--- src/rtl/drive_mode_scheduler.sv ---
// drive_mode_scheduler
//   Arbitrates the single motor-command path between Bluetooth manual frames,
//   the line-seek pilot and the obstacle-avoid unit. Obstacle avoidance always
//   pre-empts. Otherwise the last Bluetooth mode command picks STOP, MANUAL or
//   AUTO. A link watchdog forces STOP when manual frames stop arriving.
//
// Ports
//   i_clk          system clock, rising edge
//   i_rst          synchronous reset, active-high
//   i_bt_vld       1-cycle strobe, i_bt_data holds a new frame
//   i_bt_data      [19:13] cmd, [12:10] dir, [9:0] speed
//   i_seek_vld     line-seek request valid this cycle
//   i_seek_dir     line-seek direction
//   i_seek_speed   line-seek speed
//   i_obst_det     obstacle present (level)
//   i_avoid_dir    avoidance direction
//   i_avoid_speed  avoidance speed
//   o_motor_dir    granted direction, 0 = halt
//   o_motor_speed  granted speed, saturated at SPEED_MAX
//   o_motor_vld    1-cycle strobe when o_motor_dir/o_motor_speed change
//   o_mode         00 STOP, 01 MANUAL, 10 AUTO, 11 AVOID
//   o_link_lost    sticky watchdog flag, cleared by the next i_bt_vld
//
// state      | meaning
// ST_STOP    | motor halted (0/0)
// ST_MANUAL  | latched Bluetooth dir/speed drive the motor, watchdog running
// ST_AUTO    | line-seek requests drive the motor, held when no request
// ST_AVOID   | avoidance values drive the motor until obstacle clears + hold

module drive_mode_scheduler #(
  parameter int unsigned LINK_TIMEOUT = 50_000_000,
  parameter int unsigned AVOID_HOLD   = 10_000_000,
  parameter logic [9:0]  SPEED_MAX    = 10'd1000
) (
  input  logic        i_clk,
  input  logic        i_rst,
  input  logic        i_bt_vld,
  input  logic [19:0] i_bt_data,
  input  logic        i_seek_vld,
  input  logic [2:0]  i_seek_dir,
  input  logic [9:0]  i_seek_speed,
  input  logic        i_obst_det,
  input  logic [2:0]  i_avoid_dir,
  input  logic [9:0]  i_avoid_speed,
  output logic [2:0]  o_motor_dir,
  output logic [9:0]  o_motor_speed,
  output logic        o_motor_vld,
  output logic [1:0]  o_mode,
  output logic        o_link_lost
);

  typedef enum logic [1:0] {
    ST_STOP   = 2'b00,
    ST_MANUAL = 2'b01,
    ST_AUTO   = 2'b10,
    ST_AVOID  = 2'b11
  } state_t;

  localparam int WD_W   = (LINK_TIMEOUT > 1) ? $clog2(LINK_TIMEOUT) : 1;
  localparam int HOLD_W = $clog2(AVOID_HOLD + 1) > 0 ? $clog2(AVOID_HOLD + 1) : 1;
  localparam logic [WD_W-1:0]   WD_LAST  = WD_W'(LINK_TIMEOUT - 1);
  localparam logic [HOLD_W-1:0] HOLD_MAX = HOLD_W'(AVOID_HOLD);

  state_t              r_state;
  state_t              r_sel;
  logic [2:0]          r_man_dir;
  logic [9:0]          r_man_speed;
  logic [WD_W-1:0]     r_wd;
  logic [HOLD_W-1:0]   r_hold;
  logic [2:0]          r_motor_dir;
  logic [9:0]          r_motor_speed;
  logic                r_motor_vld;
  logic                r_link_lost;

  logic [6:0]          w_cmd;
  state_t              w_sel_nxt;
  logic [2:0]          w_man_dir_nxt;
  logic [9:0]          w_man_speed_nxt;
  logic                w_wd_fire;
  state_t              w_state_nxt;
  logic [2:0]          w_dir_nxt;
  logic [9:0]          w_speed_nxt;

  function automatic logic [9:0] f_sat(input logic [9:0] s);
    return (s > SPEED_MAX) ? SPEED_MAX : s;
  endfunction

  assign w_cmd = i_bt_data[19:13];

  always_comb begin
    w_sel_nxt       = r_sel;
    w_man_dir_nxt   = r_man_dir;
    w_man_speed_nxt = r_man_speed;
    if (i_bt_vld) begin
      case (w_cmd)
        7'h00: w_sel_nxt = ST_STOP;
        7'h01: begin
          w_sel_nxt       = ST_MANUAL;
          w_man_dir_nxt   = i_bt_data[12:10];
          w_man_speed_nxt = i_bt_data[9:0];
        end
        7'h02: w_sel_nxt = ST_AUTO;
        default: ;
      endcase
    end

    // An obstacle overrides the watchdog; a frame this cycle feeds the link.
    w_wd_fire = (r_state == ST_MANUAL) && !i_bt_vld && !i_obst_det &&
                (r_wd == WD_LAST);

    if (i_obst_det)
      w_state_nxt = ST_AVOID;
    else if ((r_state == ST_AVOID) && (r_hold < HOLD_MAX))
      w_state_nxt = ST_AVOID;
    else if (w_wd_fire)
      w_state_nxt = ST_STOP;
    else
      w_state_nxt = w_sel_nxt;

    // Mux on the next state so mode and motor values move on the same edge.
    w_dir_nxt   = r_motor_dir;
    w_speed_nxt = r_motor_speed;
    case (w_state_nxt)
      ST_STOP: begin
        w_dir_nxt   = 3'd0;
        w_speed_nxt = 10'd0;
      end
      ST_MANUAL: begin
        w_dir_nxt   = w_man_dir_nxt;
        w_speed_nxt = f_sat(w_man_speed_nxt);
      end
      ST_AUTO: begin
        if (i_seek_vld) begin
          w_dir_nxt   = i_seek_dir;
          w_speed_nxt = f_sat(i_seek_speed);
        end
      end
      ST_AVOID: begin
        w_dir_nxt   = i_avoid_dir;
        w_speed_nxt = f_sat(i_avoid_speed);
      end
      default: ;
    endcase
  end

  always_ff @(posedge i_clk) begin
    if (i_rst) begin
      r_state       <= ST_STOP;
      r_sel         <= ST_STOP;
      r_man_dir     <= 3'd0;
      r_man_speed   <= 10'd0;
      r_wd          <= '0;
      r_hold        <= '0;
      r_motor_dir   <= 3'd0;
      r_motor_speed <= 10'd0;
      r_motor_vld   <= 1'b0;
      r_link_lost   <= 1'b0;
    end else begin
      r_state     <= w_state_nxt;
      r_sel       <= w_wd_fire ? ST_STOP : w_sel_nxt;
      r_man_dir   <= w_man_dir_nxt;
      r_man_speed <= w_man_speed_nxt;

      if ((r_state == ST_MANUAL) && (w_state_nxt == ST_MANUAL) && !i_bt_vld)
        r_wd <= r_wd + 1'b1;
      else
        r_wd <= '0;

      if (i_obst_det)
        r_hold <= '0;
      else if ((r_state == ST_AVOID) && (r_hold < HOLD_MAX))
        r_hold <= r_hold + 1'b1;

      if (w_wd_fire)
        r_link_lost <= 1'b1;
      else if (i_bt_vld)
        r_link_lost <= 1'b0;

      r_motor_dir   <= w_dir_nxt;
      r_motor_speed <= w_speed_nxt;
      r_motor_vld   <= (w_dir_nxt != r_motor_dir) || (w_speed_nxt != r_motor_speed);
    end
  end

  assign o_motor_dir   = r_motor_dir;
  assign o_motor_speed = r_motor_speed;
  assign o_motor_vld   = r_motor_vld;
  assign o_mode        = r_state;
  assign o_link_lost   = r_link_lost;

endmodule
--- config.mk ---
export PLATFORM = asap7
export DESIGN_NAME = drive_mode_scheduler
export DESIGN_NICKNAME = d
export VERILOG_FILES = /design/src/rtl/drive_mode_scheduler.sv
export SDC_FILE = /design/constraint.sdc
export NUM_CORES = 1
export LEC_CHECK = 0
export BUFFER_PORTS_ARGS = -buffer_cell BUFx2_ASAP7_75t_R
export CAP_MARGIN = 20
export CORE_MARGIN = 1
export CORE_UTILIZATION = 45
export CORNER = BC
export CTS_CLUSTER_SIZE = 12
export DETAILED_ROUTE_END_ITERATION = 6
export PLACE_DENSITY = 0.64
export SLEW_MARGIN = 20
export SYNTH_ARGS = -nofsm -noshare
export SYNTH_HDL_FRONTEND = slang
export SYNTH_SLANG_ARGS = --single-unit
export TNS_END_PERCENT = 100
--- constraint.sdc ---
# times in ps, capacitances in fF
create_clock -name i_clk -period 915 [get_ports i_clk]
set_input_delay 183 -clock i_clk [delete_from_list [all_inputs] [get_ports i_clk]]
set_output_delay 183 -clock i_clk [all_outputs]
set_load 2 [all_outputs]
==> Yosys cells after proc, flatten, opt, wreduce, memory -nomap -nowiden <==
Cells that the tools add are included.
{ "word_totals": {"register_bits": 82, "in_bits": 51} }
{ "classes": {"magnitude_cmp": 4, "n_eq_ne": 10, "n_reduce_logical": 14, "n_mux": 18, "bitwise_logic": 1, "n_addsub": 2} }
{ "ops": {"columns": ["operator", "count"], "rows": [
  ["2-to-1 mux 10 bit", 6],
  ["case mux 10 bit (4 select lines)", 1],
  ["greater-than comparator 10 bit (second input constant)", 3],
  ["adder 26 x 1 -> 26 bit (second input constant)", 1],
  ["== test 26 bit (second input constant)", 1],
  ["adder 24 x 1 -> 24 bit (second input constant)", 1],
  ["less-than comparator 24 bit (second input constant)", 1],
  ["case mux 3 bit (4 select lines)", 1],
  ["inequality test 10 bit", 1],
  ["2-to-1 mux 3 bit", 3],
  ["2-to-1 mux 2 bit", 4],
  ["== test 7 x 1 -> 1 bit (second input constant)", 1],
  ["== test 7 x 2 -> 1 bit (second input constant)", 1],
  ["logical NOT 7 bit", 1],
  ["== test 2 bit (second input constant)", 3],
  ["logical AND 1 bit", 6],
  ["case mux 2 bit (3 select lines)", 1],
  ["== test 2 x 1 -> 1 bit (second input constant)", 2],
  ["OR reduction 2 bit", 2],
  ["inequality test 3 bit", 1],
  ["logical NOT 1 bit", 2],
  ["logical NOT 2 bit", 1],
  ["2-to-1 mux 1 bit", 2],
  ["nonzero test 2 bit", 1],
  ["2 further kinds", 2]
]} }

==> Logic depth before layout (Yosys ltp) <==
{ "depth": {"depth_word": 12, "mapped_depth": 11, "ltp_nobuf": 10} }

==> Worst setup path before layout <==
No wires, ideal clock.
{ "synth_path": {"kind": "input to register", "from": "in i_bt_data[17]", "to": "reg r_motor_vld, in the netlist o_motor_vld", "cell_stages": 11, "required_ps": 908.0, "path_slack_ps": 477.9, "arrival_ps": 430.1, "n_path_buf": 1, "path_cell_list": "OR3x1 -> OR5x1 -> AOI21x1 -> OA21x2 -> AO21x1 -> BUFx6f -> AOI221x1 -> XNOR2x2 -> OR4x1 -> OR5x1 -> OA21x2"} }
{ "synth_between": {"elab_chain_len": 10} }
{ "synth_lines": {"columns": ["element", "line_no", "source"], "rows": [
  ["from (decl)", "38", "input logic [19:0] i_bt_data,"],
  ["branches (longest 9 deep; another with greater-than comparator 10 bit)", null, null],
  ["logical OR 1 bit (*)", "181", "r_motor_vld <= (w_dir_nxt != r_motor_dir) || (w_speed_nxt != r_motor_speed);"],
  ["to (signal assigned)", "181", null],
  ["to (decl)", "72", "logic r_motor_vld;"]
]} }
Every way passes the cells marked *.
A chain may end at the register's enable or synchronous reset.

==> Worst setup path in the final report <==
Same ends and word-level chain as after synthesis.

==> flow_metrics.tcl <==
set metrics [dict create \
    dr_total_vias 4310 \
    max_freq_mhz 2290 \
    rsz0062_at_grt "false" \
    worst_pin_slew_ps 170.1 \
    drt_first_pass_iters 3 \
    synth-xor-area-share_pct 6.293 \
    clockRootBuffer "BUFx4" \
    synth_area_per_cell_um2 0.1313 \
    p_leak_nw 43.58 \
    tns_ps 0 \
    synth_most_common_cell "DFFHQNx1" \
    worst_clock_skew_ps 3.728 \
    fillers 702 \
    synth_warnings 1 \
    utilization_pct 52.91 \
    syn_to_final_growth_pct 13.90 \
    ys_seq_elements 82 \
    fin_nets 581 \
    place_congestion 0.5725 \
    dieArea_um2 186.5 \
    drt_iter0_drc 87 \
    synth-seq-area-share_pct 39.09 \
    multi_input_area_um2 34.79 \
    die_w_um 13.66 \
    cts_made_buffers 9 \
    ant_nets 0 \
    grt_pass1_wl_um 1878 \
    synth_area_leader_cell "DFFHQNx1" \
    dp.final_hpwl_um 913.1 \
    synth_fa_ha_area_share_pct 0 \
    drive_above_1_share_pct 36.64 \
    synth_commonest_cells "82 x DFFHQNx1, 44 x AND2x2, 41 x AND3x1" \
    drc_errors 0 \
    finalSetupViolations 0 \
    max_cap_viol_count 0 \
    wl_per_cell_um 1.898 \
    port_buffers 67 \
    synthFlopType "DFFHQNx1" \
    core-area_um2 131.7 \
    synth_cell_types 37 \
    synth_fp_nets 517 \
    timing.final.hold_violations 0 \
    max_slew_margin_pct 46.84 \
    grt_pass1_vias 4122 \
    routed_wl_um 1175 \
    hold_class "reg -> reg" \
    peakVddDrop_mv 1.782 \
    required_ps 963 \
    syn_inst 466 \
    cts_sinks 82 \
    crit_type "in -> reg" \
    seqCellArea_um2 23.91 \
    insertion_delay_ps 50 \
    cts_tree "built" \
    p_per_area_mw_per_mm2 3976 \
    cp.arrival_ps 485 \
    end_kind "register" \
    track_usage_pct 8.077 \
    synth_compound_area_share_pct 16.35 \
    syn-cell-area_um2 61.16 \
    num_rows 42 \
    cts_hold_buf 0 \
    die_y_um 13.66 \
    clock_path_buffers 2 \
    run_status "finished, final reports clean" \
    cts_setup_buffers 0 \
    min_period_ps 436.8 \
    synthDominantCellAreaShare_pct 39.09 \
    htree_levels 3 \
    synth-simple-area-share_pct 34.23 \
    async_reset_ff_share_pct 0 \
    drv_slew 0 \
    crit_fanout 27 \
    start_util_pct 46.46 \
    synth.area.top_cells "DFFHQNx1 39%, AND2x2 6.3%, AND3x1 5.9%, NAND2x1 5.1%, AO21x1 4.4%" \
    antennaDiodeCount 0 \
    setup_ws_ps 478.2 \
    vias_per_cell 6.963 \
    synth_comb_area_leader "simple AND/OR/NAND/NOR gates" \
    place_ws_ps 425.6 \
    grt.overflow.total 0 \
    worst_setup_path_start_kind "input port" \
    fin_crit_sh_pct 47.73 \
    grt_max_degree 28 \
    clkTransAtPathRegs_ps 20 \
    io_pins 68 \
    cts_resized 0 \
]
## placed cells by master, fill, tap and decap left out, types with 5 or more instances in the layout
| master | count |
|---|---|
| BUFx2 | 67 |
| AND4x1 | 5 |
| OAI21x1 | 16 |
| OA21x2 | 12 |
| XNOR2x2 | 12 |
| AND2x2 | 44 |
| OR3x1 | 20 |
| XOR2x2 | 12 |
| OR4x1 | 11 |
| NOR2x1 | 31 |
| INVx1 | 31 |
| OR2x2 | 20 |
| DFFHQNx1 | 82 |
| AND3x1 | 41 |
| OR5x1 | 10 |
| AOI21x1 | 6 |
| AO21x1 | 31 |
| BUFx4 | 9 |
| AND5x1 | 5 |
| NAND2x1 | 36 |
## final timing paths
path,end,slack (ps),startpoint,cells past startpoint
setup / recovery,o_motor_vld$_SDFF_PP0_,478,i_bt_data[17],11
hold / removal,r_hold[23]$_SDFFE_PP0P_,41,r_hold[23]$_SDFFE_PP0P_,1
setup reg to reg,o_motor_vld$_SDFF_PP0_,537,r_wd[0]$_SDFF_PP0_,10
hold reg to reg,r_hold[23]$_SDFFE_PP0P_,41,r_hold[23]$_SDFFE_PP0P_,1
## worst max-delay path, cell delays in order
cell,delay (ps)
BUFx2,14
NOR3x1,12
AND5x1,96
NAND2x1,23
OA21x2,23
AO31x2,17
AO32x1,25
AOI21x1,14
XNOR2x2,26
OR5x1,25
OA21x2,17
## stage by stage
stage                     total power, mW  std cells  instance area (µm²)  hold slack [ps]
after floorplan                    0.1631        466                61.16            39.79
after global placement             0.1724        603                67.39            41.12
after detailed placement           0.1725        603                67.39            41.63
after CTS                          0.2784        619                69.66            41.57
after global routing               0.2835        619                69.66            43.08
final                              0.2770        619                69.66            41.11
## cells by family after synthesis
kind of cell / after synthesis
and+or+nand+nor: 229
DFF: 82
buffers and inverters: 45
AOI/OAI and AO/OA: 86
xor gates and xnor gates: 24
## report_power, final
part	switching (mW)	leakage, nW	total [mW]	internal (mW)
Sequential	0.00114	13.5	0.137	0.136
Clock	0.0532	1.97	0.110	0.0566
Combinational	0.0147	28.1	0.0300	0.0153
## cell type report
cell class / count / share of cell area, %
Clock inverter: 5 / 0.6907
Multi-Input combinational cell: 339 / 49.94
Sequential cell: 82 / 34.32
Inverter: 31 / 1.946
Timing Repair Buffer: 67 / 7.011
Tap cell: 84 / 3.516
Clock buffer: 11 / 2.574
## layer usage
layer  GRT usage [%]  routed length, µm
M6                 0                  0
M4             3.025                 98
M7                 0                  0
M2             18.90                498
M5             3.115                 55
M3             14.74                523
## flip-flops by register name, indices dropped and copies added (netlist names)
name	count
r_man_speed	10
r_man_dir	3
r_sel	2
o_motor_speed	10
o_motor_vld	1
r_wd	26
r_hold	24
o_mode	2
o_link_lost	1
o_motor_dir	3
Power figures use the tool's default switching activity.
